**config.mk**
```make
export PLATFORM = asap7
export DESIGN_NAME = bdc_line_scheduler
export DESIGN_NICKNAME = d
export VERILOG_FILES = /design/src/rtl/bdc_line_scheduler.sv
export SDC_FILE = /design/constraint.sdc
export NUM_CORES = 1
export LEC_CHECK = 0
export ABC_AREA = 0
export BUFFER_PORTS_ARGS = -buffer_cell BUFx2_ASAP7_75t_R
export CORE_MARGIN = 3
export CORE_UTILIZATION = 45
export CORNER = TC
export DETAILED_ROUTE_END_ITERATION = 16
export GPL_TIMING_DRIVEN = 0
export SLEW_MARGIN = 20
export SYNTH_ARGS = -nofsm -noshare
export SYNTH_HDL_FRONTEND = slang
export SYNTH_SLANG_ARGS = --single-unit
```
**constraint.sdc**
```tcl
# times in ps, capacitances in fF
create_clock -name clk -period 630 [get_ports clk]
set_input_delay 63 -clock clk [delete_from_list [all_inputs] [get_ports clk]]
set_output_delay 63 -clock clk [all_outputs]
set_load 1 [all_outputs]
```
**src/rtl/bdc_line_scheduler.sv**
```systemverilog
// Line-buffer row scheduler for a barrel-distortion corrector: tracks stored input rows
// against completed output rows and releases each output row once its lookahead is buffered.
module bdc_line_scheduler #(
  parameter int unsigned HEIGHT       = 1080,
  parameter int unsigned BUFFER_LINES = 4,
  parameter int unsigned LOOKAHEAD    = 1,
  parameter int unsigned COORD_WIDTH  = 16
) (
  input  logic                   clk,
  input  logic                   rst,
  input  logic                   frame_start_i,
  input  logic                   line_done_i,
  output logic                   line_accept_o,
  output logic                   row_start_o,
  output logic [COORD_WIDTH-1:0] row_y_o,
  input  logic                   row_done_i,
  output logic                   frame_busy_o,
  output logic                   frame_done_o,
  output logic                   err_o
);

  localparam int unsigned CW = COORD_WIDTH;
  localparam int unsigned NW = COORD_WIDTH + 1;
  localparam logic [NW-1:0] L_HEIGHT = NW'(HEIGHT);
  localparam logic [NW-1:0] L_LOOK1  = NW'(LOOKAHEAD + 1);
  localparam logic [NW-1:0] L_BUF    = NW'(BUFFER_LINES);
  localparam logic [CW-1:0] L_LAST   = CW'(HEIGHT - 1);

  typedef enum logic [2:0] {
    S_IDLE,
    S_FILL,
    S_ISSUE,
    S_WAIT_ROW,
    S_DONE
  } state_t;

  state_t        r_state;
  logic [CW-1:0] r_lines_wr;
  logic [CW-1:0] r_rows_done;
  logic [CW-1:0] r_row_y;
  logic          r_line_accept;
  logic          r_row_start;
  logic          r_busy;
  logic          r_frame_done;
  logic          r_err;

  logic [NW-1:0] w_need_raw;
  logic [NW-1:0] w_need;
  logic          w_fill_ok;
  logic          w_row_inc;
  logic          w_line_room;
  logic          w_line_inc;
  logic          w_last;
  logic          w_busy_nxt;
  logic [CW-1:0] w_lines_nxt;
  logic [CW-1:0] w_rows_nxt;
  logic [CW-1:0] w_occ_nxt;
  logic          w_accept_nxt;
  logic          w_abort;
  logic          w_err;

  // Rows needed before the current output row may start, clamped at the frame bottom.
  assign w_need_raw = {1'b0, r_row_y} + L_LOOK1;
  assign w_need     = (w_need_raw > L_HEIGHT) ? L_HEIGHT : w_need_raw;
  assign w_fill_ok  = ({1'b0, r_lines_wr} >= w_need);

  // A row completing in the same cycle frees a slot, so a full buffer may still take a line.
  assign w_row_inc   = row_done_i && (r_state == S_WAIT_ROW);
  assign w_line_room = r_line_accept ||
                       (w_row_inc && r_busy && ({1'b0, r_lines_wr} < L_HEIGHT));
  assign w_line_inc  = line_done_i && w_line_room;
  assign w_last      = w_row_inc && (r_row_y == L_LAST);

  assign w_lines_nxt = frame_start_i ? '0 : r_lines_wr + CW'(w_line_inc);
  assign w_rows_nxt  = frame_start_i ? '0 : r_rows_done + CW'(w_row_inc);
  assign w_occ_nxt   = w_lines_nxt - w_rows_nxt;
  assign w_busy_nxt  = frame_start_i ? 1'b1 : (w_last ? 1'b0 : r_busy);

  // Accept is computed from post-edge counters so it never lags the buffer state.
  assign w_accept_nxt = w_busy_nxt && (NW'(w_occ_nxt) < L_BUF) &&
                        (NW'(w_lines_nxt) < L_HEIGHT);

  assign w_abort = frame_start_i &&
                   ((r_state == S_FILL) || (r_state == S_ISSUE) || (r_state == S_WAIT_ROW));
  assign w_err   = (line_done_i && !w_line_room) ||
                   (row_done_i && (r_state != S_WAIT_ROW)) ||
                   w_abort;

  always_ff @(posedge clk or posedge rst) begin
    if (rst) begin
      r_state       <= S_IDLE;
      r_lines_wr    <= '0;
      r_rows_done   <= '0;
      r_row_y       <= '0;
      r_line_accept <= 1'b0;
      r_row_start   <= 1'b0;
      r_busy        <= 1'b0;
      r_frame_done  <= 1'b0;
      r_err         <= 1'b0;
    end else begin
      r_lines_wr    <= w_lines_nxt;
      r_rows_done   <= w_rows_nxt;
      r_busy        <= w_busy_nxt;
      r_line_accept <= w_accept_nxt;
      r_row_start   <= 1'b0;
      r_frame_done  <= 1'b0;
      if (w_err) begin
        r_err <= 1'b1;
      end
      if (frame_start_i) begin
        r_state <= S_FILL;
        r_row_y <= '0;
      end else begin
        case (r_state)
          S_IDLE: r_state <= S_IDLE;
          S_FILL: begin
            if (w_fill_ok) begin
              r_state     <= S_ISSUE;
              r_row_start <= 1'b1;
            end
          end
          S_ISSUE: r_state <= S_WAIT_ROW;
          S_WAIT_ROW: begin
            if (w_row_inc) begin
              if (w_last) begin
                r_state      <= S_DONE;
                r_frame_done <= 1'b1;
              end else begin
                r_row_y <= r_row_y + CW'(1);
                r_state <= S_FILL;
              end
            end
          end
          S_DONE:  r_state <= S_IDLE;
          default: r_state <= S_IDLE;
        endcase
      end
    end
  end

  assign line_accept_o = r_line_accept;
  assign row_start_o   = r_row_start;
  assign row_y_o       = r_row_y;
  assign frame_busy_o  = r_busy;
  assign frame_done_o  = r_frame_done;
  assign err_o         = r_err;

endmodule
```
==> results.json, run 1 <==
{
  "ant_nets": 0,
  "gp_congestion": 0.565,
  "netlist_area_um2": 73.8,
  "finClkSkew_ps": 4.59,
  "synth_ff_type": "DFFASRHQNx1",
  "yosys_warnings": 1,
  "dp.cells": 730,
  "p_leak_nw": 79.2,
  "fmaxAchievable_mhz": 1690,
  "switching_share_pct": 39.8,
  "synth.largest_area_cell": "DFFASRHQNx1",
  "pwr-share-clk_pct": 32.1,
  "syn2layout_area_growth_pct": 11.6,
  "ctsResizeCount": 0,
  "arrival_ps": 638,
  "worstRegToRegCells": 12,
  "grt_start_max_net_pins": 25,
  "grt_pass1_vias": 4952,
  "postCtsSetupBuffers": 0,
  "fp.coreArea_um2": 158,
  "ir_drop_v": 0.00126,
  "critical_path_class": "flop to flop",
  "vias": 5633,
  "wl_per_cell_um": 2.35,
  "rsz0062_at_grt": "no",
  "ys_seq_area_share_pct": 28.7,
  "power.density_nw_per_um2": 2310,
  "finalSetupTns_ps": 0,
  "die-area_um2": 354,
  "synthTopCellsByArea": "DFFASRHQNx1, XNOR2x2, OR3x1",
  "cts_tree": "built",
  "p_int_mw": 0.115,
  "via_per_inst": 7.63,
  "cts.clk_slew.worst_paths_ps": 33,
  "syn_area_per_cell_um2": 0.133,
  "final-hold-violation-count": 0,
  "wirelength_um": 1740,
  "cp.required_ps": 676,
  "start_util_pct": 46.7,
  "startpoint_type": "flop",
  "worstHoldPathType": "input pin to async pin",
  "clk_latency_ps": 63,
  "p_seq_share_pct": 36.9,
  "cts.path.max_buffers": 2,
  "ios": 26,
  "grt_pass1_wl_um": 2640,
  "cts_buffers": 5,
  "yosysUniqueCellTypes": 56,
  "die_w_um": 18.8,
  "drive_gt1_share_pct": 35.6,
  "antenna_cells": 0,
  "period_needed_ps": 591,
  "drtIter0Drc": 138,
  "slew_headroom_pct": 74.0,
  "cp_max_fo": 8,
  "nets": 650,
  "grt.total_usage_pct": 5.67,
  "drc_errors": 0,
  "finalSetupViolations": 0,
  "synth_top_area_share_pct": 28.7,
  "ctsHoldBuffers": 0,
  "rr_endpoint": "line_accept_o$_DFF_PP0_",
  "end_kind": "flop",
  "tightestPinTransition_ps": 83.1,
  "dpl.hpwl_um": 1360,
  "ys_ff_latch": 56,
  "placementRows": 46,
  "synth_cells": 557,
  "total_power_mw": 0.191,
  "r2r_start": "r_lines_wr[4]$_DFF_PP0_",
  "drv_slew": 0,
  "htree_levels": 2,
  "portBuffers": 24,
  "power.switching_mw": 0.0759,
  "comb_power_share_pct": 31.0,
  "clock-sinks": 56,
  "async_flop_share_pct": 100,
  "dr.pass1.iters": 4,
  "chipHeight_um": 18.8,
  "status": "complete, no violations",
  "r2r_slack_ps": 39,
  "cts-root-buf": "BUFx4",
  "overflow": 0,
  "fin_util_pct": 52.1,
  "period_share_pct": 93.9,
  "drv_cap": 0,
  "finalNonFillerCells": 738
}
## critical path: stages, from the launching register on
cell and delay, ps:
DFFASRHQNx1 85, OR3x1 41, BUFx6f 22, OR5x1 60, OR5x2 71, NAND3x2 36
OR2x6 34, OA211x2 32, OA33x2 28, AND5x1 41, AND5x1 42, AND4x1 35
AND5x2 42
## power groups by stage
stage | logic (mW) | registers [mW] | clock network [mW]
2_1_floorplan | 0.0485 | 0.0712 | 0
6_report | 0.0592 | 0.0703 | 0.0612
3_3_place_gp | 0.0567 | 0.0725 | 0
5_1_grt | 0.0616 | 0.0705 | 0.0654
3_5_place_dp | 0.0582 | 0.0724 | 0
4_1_cts | 0.0585 | 0.0702 | 0.0622
## layout make-up
type	instances	area, µm²
multi-input cells	400	45.5
fillers	856	75.9
flip-flops and latches	56	21.2
plain buffers	33	4.04
repair buffers	26	2.33
well taps	92	2.68
clock buffers	6	0.714
clock inverters	2	0.408
inverters	67	3.03
tie cells	56	2.45
## cells in the mapped netlist, types with 4 or more instances
cell         count
MAJx2            6
DFFASRHQNx1     56
OA31x2          10
AO32x1           7
AND2x2          25
OR2x2           25
OAI21x1         17
XNOR2x2         30
XOR2x2           5
OR4x1           18
OA21x2          23
AOI22x1          4
AOI21x1          6
AO21x1          26
AO31x2           6
INVx1           64
OR5x1           14
AND4x1          10
NOR2x1          24
AND3x1          29
OA211x2          7
AOI211x1         4
BUFx8            9
BUFx2           12
NAND2x1         25
AO221x1          5
OR3x1           33
BUFx6f           8
AND5x1          10
## flip-flops by register name (all words and copies together), names as in the netlist
register       flops
line_accept_o      1
r_rows_done       16
frame_done_o       1
r_state            3
r_lines_wr        16
row_y_o           16
err_o              1
frame_busy_o       1
row_start_o        1
## metrics by stage
stage	cell area [µm²]	setup slack [ps]	hold slack, ps
5_1_grt	82.4	30.7	6.10
3_5_place_dp	81.3	45.7	62.5
3_3_place_gp	80.7	45.2	63.0
6_report	82.4	38.7	8.89
2_1_floorplan	76.3	85.1	59.0
4_1_cts	82.4	41.1	8.03
## routing by layer
layer,wire length (µm),global-route usage [%],share of wire (%)
M7,0,0,0
M6,0,0,0
M5,18,0.796,1.0
M4,123,1.17,7.1
M3,851,11.5,49
M2,742,13.7,43
## cells by family (layout without fill, tap and decap cells)
logic type               count (synthesis)  in the layout  share of synthesized area [%]
AND/OR/NAND/NOR                        230            230                           30.4
AO/OA/AOI/OAI                          126            126                           21.9
buffers and inverters                  100            134                           9.56
flip-flops                              56             56                           28.7
XOR/XNOR                                36             36                           7.84
adder cells (fa/ha/maj)                  8              8                           1.46
other                                    1             56                         0.0592
## how the worst max path moves through the flow
stage | from | to | depth (start not counted)
final | r_lines_wr[4]$_DFF_PP0_ | line_accept_o$_DFF_PP0_ | 12
after global routing | r_lines_wr[4]$_DFF_PP0_ | line_accept_o$_DFF_PP0_ | 13
after CTS | r_lines_wr[4]$_DFF_PP0_ | line_accept_o$_DFF_PP0_ | 13
after detailed placement | r_lines_wr[4]$_DFF_PP0_ | line_accept_o$_DFF_PP0_ | 13
after global placement | r_lines_wr[4]$_DFF_PP0_ | line_accept_o$_DFF_PP0_ | 13
after floorplan | r_lines_wr[3]$_DFF_PP0_ | line_accept_o$_DFF_PP0_ | 13
## cell usage in the layout, fill, tap and decap left out, types with 3 or more instances in the layout
cell / instances
AND2x2: 25
AND3x1: 29
AND4x1: 10
AND5x1: 10
AO21x1: 26
AO221x1: 5
AO31x2: 6
AO32x1: 7
AOI211x1: 4
AOI21x1: 6
AOI22x1: 4
BUFx2: 36
BUFx4: 6
BUFx6f: 8
BUFx8: 9
DFFASRHQNx1: 56
INVx1: 63
INVx2: 3
MAJx2: 6
NAND2x1: 25
NOR2x1: 24
NOR3x1: 3
OA211x2: 7
OA21x2: 23
OA22x2: 3
OA31x2: 10
OAI21x1: 17
OR2x2: 25
OR3x1: 33
OR4x1: 18
OR5x1: 14
TIEHIx1: 56
XNOR2x2: 30
XOR2x2: 5
No activity file was read; power rests on OpenSTA's default activity.
==> run 2: changes to the inputs <==
CTS_BUF_LIST = BUFx2_ASAP7_75t_R BUFx4_ASAP7_75t_R BUFx8_ASAP7_75t_R   (was unset)
HOLD_SLACK_MARGIN = 10.0   (was unset)
==> run 2 against run 1 <==
  * Flip-flop and latch count did not move
  * Sequential share of layout area is essentially flat
  * Combinational power about the same
  * Largest cell class unchanged
==> results.json, run 2 (synthesized netlist as in run 1, its figures left out) <==
{
  "status": "complete, no violations",
  "cts.clk_slew.worst_paths_ps": 36,
  "drv_slew": 0,
  "clock-sinks": 56,
  "portBuffers": 24,
  "clk_latency_ps": 64,
  "via_per_inst": 7.64,
  "period_needed_ps": 593,
  "crit_start": "r_lines_wr[4]$_DFF_PP0_",
  "cp_max_fo": 8,
  "ir_drop_v": 0.000799,
  "drc_errors": 0,
  "gp_congestion": 0.565,
  "cp.required_ps": 676,
  "arrival_ps": 639,
  "power.density_nw_per_um2": 2240,
  "slowest_stage": "DFFASRHQNx1",
  "worstHoldPathCells": 2,
  "finalSetupViolations": 0,
  "ant_nets": 0,
  "holdPathEnd": "r_rows_done[7]$_DFF_PP0_",
  "wl_m2_um": 738,
  "grt.total_usage_pct": 5.66,
  "fmaxAchievable_mhz": 1690,
  "dp_worst_setup_slack_ps": 45.7,
  "finClkSkew_ps": 5.81,
  "drtIter0Drc": 133,
  "cts_buffers": 5,
  "start_util_pct": 46.7,
  "r2r_slack_ps": 37,
  "crit_chain": "OR3x1 -> BUFx6f -> OR5x1 -> OR5x2 -> NAND3x2 -> OR2x6 -> OA211x2 -> OA33x2 -> AND5x1 -> AND5x1 -> AND4x1 -> AND5x2",
  "dpl.hpwl_um": 1360,
  "layout_commonest_cell": "INVx1",
  "startpoint_type": "flop",
  "rsz0062_at_grt": "no",
  "vias": 5647,
  "syn2layout_area_growth_pct": 11.5,
  "tightestPinTransition_ps": 82.5,
  "r2r_start": "r_lines_wr[4]$_DFF_PP0_",
  "m3WireLength_um": 838,
  "final-hold-violation-count": 0,
  "rr_endpoint": "line_accept_o$_DFF_PP0_",
  "ios": 26,
  "wirelength_um": 1720,
  "die_w_um": 18.8,
  "end_kind": "flop",
  "slew_headroom_pct": 74.2,
  "postCtsSetupBuffers": 0,
  "die-area_um2": 354,
  "critical_path_class": "flop to flop",
  "route.m4.wl_um": 123,
  "htree_levels": 2,
  "drive_gt1_share_pct": 35.7,
  "grt_pass1_wl_um": 2640,
  "grt_start_max_net_pins": 25,
  "worstHoldPathType": "input pin to flop",
  "p_leak_nw": 79.0,
  "setup_ws_ps": 37.4,
  "period_share_pct": 94.1,
  "wl_per_cell_um": 2.33,
  "final_cell_mix": "INVx1, DFFASRHQNx1, TIEHIx1",
  "worstRegToRegCells": 12,
  "chipHeight_um": 18.8,
  "antenna_cells": 0,
  "min_from": "frame_start_i",
  "max_stage_delay_ps": 85,
  "cts_tree": "built",
  "overflow": 0,
  "cpMostUsedCell": "AND5x1",
  "dr.pass1.iters": 4,
  "fp.coreArea_um2": 158,
  "drv_cap": 0,
  "cts-root-buf": "BUFx4",
  "grt_pass1_vias": 4963,
  "finalSetupTns_ps": 0,
  "nets": 651,
  "cts.path.max_buffers": 2,
  "placementRows": 46
}
## run 2: changes by cell type in the layout (fill, tap and decap cells not counted)
cell	previous run	this run
BUFx10	1	0
BUFx2	36	37
INVx2	3	4
## run 2: through the flow
step | cell area (µm²) | std cells | hold WS, ps | utilization [%] | total power, mW
global placement | 80.7 | 728 | 63.0 | 51.0 | 0.129
CTS | 82.3 | 739 | 18.8 | 52.0 | 0.185
floorplan | 76.3 | 612 | 59.0 | - | 0.120
finish | 82.3 | 739 | 18.2 | 52.0 | 0.184
detailed placement | 81.3 | 730 | 62.5 | 51.4 | 0.131
global route | 82.3 | 739 | 15.7 | 52.0 | 0.192
## run 2: routing by layer
metal / GRT usage, % / vias to the layer above / part of all wire (%)
M1: - / 2104 / -
M2: 13.7 / 3250 / 43
M3: 11.4 / 265 / 49
M4: 1.22 / 28 / 7.2
M5: 0.807 / 0 / 1.1
M6: 0 / 0 / 0
M7: 0 / - / 0
## run 2: worst max-delay path by stage
stage                                         end
after global placement    line_accept_o$_DFF_PP0_
after global routing      line_accept_o$_DFF_PP0_
after floorplan           line_accept_o$_DFF_PP0_
after CTS                 line_accept_o$_DFF_PP0_
after detailed placement  line_accept_o$_DFF_PP0_
final                     line_accept_o$_DFF_PP0_
## run 2: report_power, final
group	internal [mW]	total, mW	switching (mW)
clock network	0.0170	0.0552	0.0382
registers	0.0651	0.0702	0.00511
logic	0.0263	0.0590	0.0326
total	0.108	0.184	0.0759
## run 2: repair_timing
item                                   4_1_cts  5_1_grt
endpoints found under the hold margin        5        0
resized for setup                            0        0
hold buffers                                 1        0
## run 2: cell type report
cell class,count,area [µm²]
Buffer,33,4.04
Clock buffer,5,0.510
Clock inverter,3,0.467
Fill cell,852,75.9
Inverter,67,3.03
Multi-Input combinational cell,400,45.5
Sequential cell,56,21.2
Tap cell,92,2.68
Tie cell,56,2.45
Timing Repair Buffer,27,2.41
## run 2: critical path, delay by kind of cell (launching register included)
| family | cells | cell delay (ps) |
|---|---|---|
| buffers and inverters | 1 | 22 |
| AND/OR/NAND/NOR | 9 | 401 |
| AO/OA/AOI/OAI | 2 | 60 |
| flip-flops | 1 | 85 |
==> run 3: changes to the inputs <==
CAP_MARGIN = 5   (was unset)
CORE_UTILIZATION = 25   (was 45)
clock period = 766 ps   (was 630 ps; I/O delays follow)
==> run 3 against run 2 <==
  * Sequential power shrank 17%
  * Design area increased by 0.99%
  * Hold slack better by 6.0 ps
  * Final cell count rose by 4.2%
  * Utilization is 23 points lower
  * Via count fell by 0.50%
  * Fmax is 1.6% higher
  * Clock skew decreased by 0.93 ps
  * Critical endpoint unchanged
  * Largest power group unchanged
==> results.json, run 3 (synthesized netlist as in run 1, its figures left out) <==
{
  "grt.total_usage_pct": 3.69,
  "arrival_ps": 629,
  "drc_errors": 0,
  "cts.path.max_buffers": 2,
  "postCtsSetupBuffers": 0,
  "portBuffers": 24,
  "end_kind": "flop",
  "drive_gt1_share_pct": 35.6,
  "critical_path_class": "flop to flop",
  "finalNonFillerCells": 770,
  "wl_per_cell_um": 2.19,
  "period_share_pct": 76.1,
  "finClkSkew_ps": 4.87,
  "crit_chain": "OR3x1 -> BUFx6f -> OR5x1 -> OR5x2 -> NAND3x2 -> OR2x6 -> OA211x2 -> OA33x2 -> AND5x1 -> AND5x1 -> AND4x1 -> AND5x2",
  "drv_cap": 0,
  "final_cell_mix": "INVx1, DFFASRHQNx1, TIEHIx1",
  "layout_commonest_cell": "INVx1",
  "die-area_um2": 538,
  "wl_m2_um": 686,
  "dp.cells": 762,
  "cp_max_fo": 8,
  "route.m4.wl_um": 158,
  "ctsResizeCount": 0,
  "crit_start": "r_lines_wr[4]$_DFF_PP0_",
  "drv_slew": 0,
  "start_util_pct": 25.8,
  "dpl.hpwl_um": 1340,
  "startpoint_type": "flop",
  "finalSetupTns_ps": 0,
  "ir_drop_v": 0.000940,
  "finalSetupViolations": 0,
  "slew_headroom_pct": 74.5,
  "cts-root-buf": "BUFx4",
  "fin_util_pct": 29.0,
  "overflow": 0,
  "m3WireLength_um": 815,
  "tightestPinTransition_ps": 81.7,
  "period_needed_ps": 583,
  "place_area_um2": 82.2,
  "cts.clk_slew.worst_paths_ps": 31,
  "status": "complete, no violations",
  "max_stage_delay_ps": 85,
  "grt_pass1_wl_um": 2580,
  "slowest_stage": "DFFASRHQNx1",
  "n_fill_cell": 1330,
  "grt_start_max_net_pins": 23,
  "cp.required_ps": 812,
  "gp_congestion": 0.569,
  "cpMostUsedCell": "AND5x1",
  "antenna_cells": 0,
  "r2r_start": "r_lines_wr[4]$_DFF_PP0_",
  "drtIter0Drc": 167,
  "via_per_inst": 7.30,
  "syn2layout_area_growth_pct": 12.6,
  "power.density_nw_per_um2": 1880,
  "nets": 650,
  "chipHeight_um": 23.2,
  "worstHoldPathType": "input pin to async pin",
  "final-hold-violation-count": 0,
  "fp.coreArea_um2": 287,
  "p_leak_nw": 79.2,
  "ios": 26,
  "ctsHoldBuffers": 0,
  "dr.pass1.iters": 4,
  "grt_pass1_vias": 4888,
  "clock-sinks": 56,
  "rsz0062_at_grt": "no",
  "cts_buffers": 5,
  "vias": 5619,
  "clk_latency_ps": 62,
  "cts_tree": "built",
  "htree_levels": 2,
  "ant_nets": 0,
  "fmaxAchievable_mhz": 1720,
  "placementRows": 62,
  "wirelength_um": 1690,
  "die_w_um": 23.2,
  "final_area_um2": 83.1
}
## run 3: critical path: cells and delay by family, from the launching register on
kind / cells / cell delay [ps]
compound gates: 2 / 58
flops: 1 / 85
buf+inv: 1 / 22
simple gates: 9 / 398
## run 3: path summary, 6_finish.rpt
path | end | slack, ps | cells past startpoint
max | line_accept_o$_DFF_PP0_ | 183 | 12
min reg2reg | frame_busy_o$_DFF_PP0_ | 67 | 1
max in group asynchronous | r_state[1]$_DFFE_PP0P_ | 644 | 4
min in group clk | r_rows_done[7]$_DFF_PP0_ | 35 | 2
max reg2reg | line_accept_o$_DFF_PP0_ | 183 | 12
min | row_y_o[15]$_DFFE_PP0P_ | 24 | 2
## run 3: routing by layer
layer  up-vias  share of wire (%)  track usage (%)
M2        3215                 41             8.51
M4          23                9.4             1.39
M1        2101                  -                -
M3         280                 48             7.33
M7           -                  0                0
M5           0                1.5            0.592
M6           0                  0                0
## run 3: area by class of cell
| type | instances | area (µm²) | area share, % |
|---|---|---|---|
| repair buffers | 26 | 2.33 | 2.81 |
| multi-input cells | 400 | 45.5 | 54.7 |
| tie cells | 56 | 2.45 | 2.95 |
| inverters | 67 | 3.03 | 3.65 |
| well taps | 124 | 3.62 | 4.35 |
| plain buffers | 33 | 4.04 | 4.86 |
| flip-flops and latches | 56 | 21.2 | 25.5 |
| clock inverters | 1 | 0.0729 | 0.0877 |
| clock buffers | 7 | 0.860 | 1.03 |
## run 3: power by group
group / leakage (nW) / switching, mW / internal, mW
sequential: 8.13 / 0.00441 / 0.0536
combinational: 69.9 / 0.0268 / 0.0216
clock: 1.15 / 0.0283 / 0.0212
total: 79.2 / 0.0596 / 0.0964
## run 3: per-stage QoR
| step | worst slack, ps | hold slack, ps | power, mW |
|---|---|---|---|
| finish | 183 | 24.2 | 0.156 |
| global route | 172 | 23.7 | 0.162 |
| CTS | 186 | 24.7 | 0.157 |
| detailed placement | 172 | 66.6 | 0.108 |
| global placement | 172 | 64.2 | 0.107 |
| floorplan | 221 | 59.0 | 0.0985 |
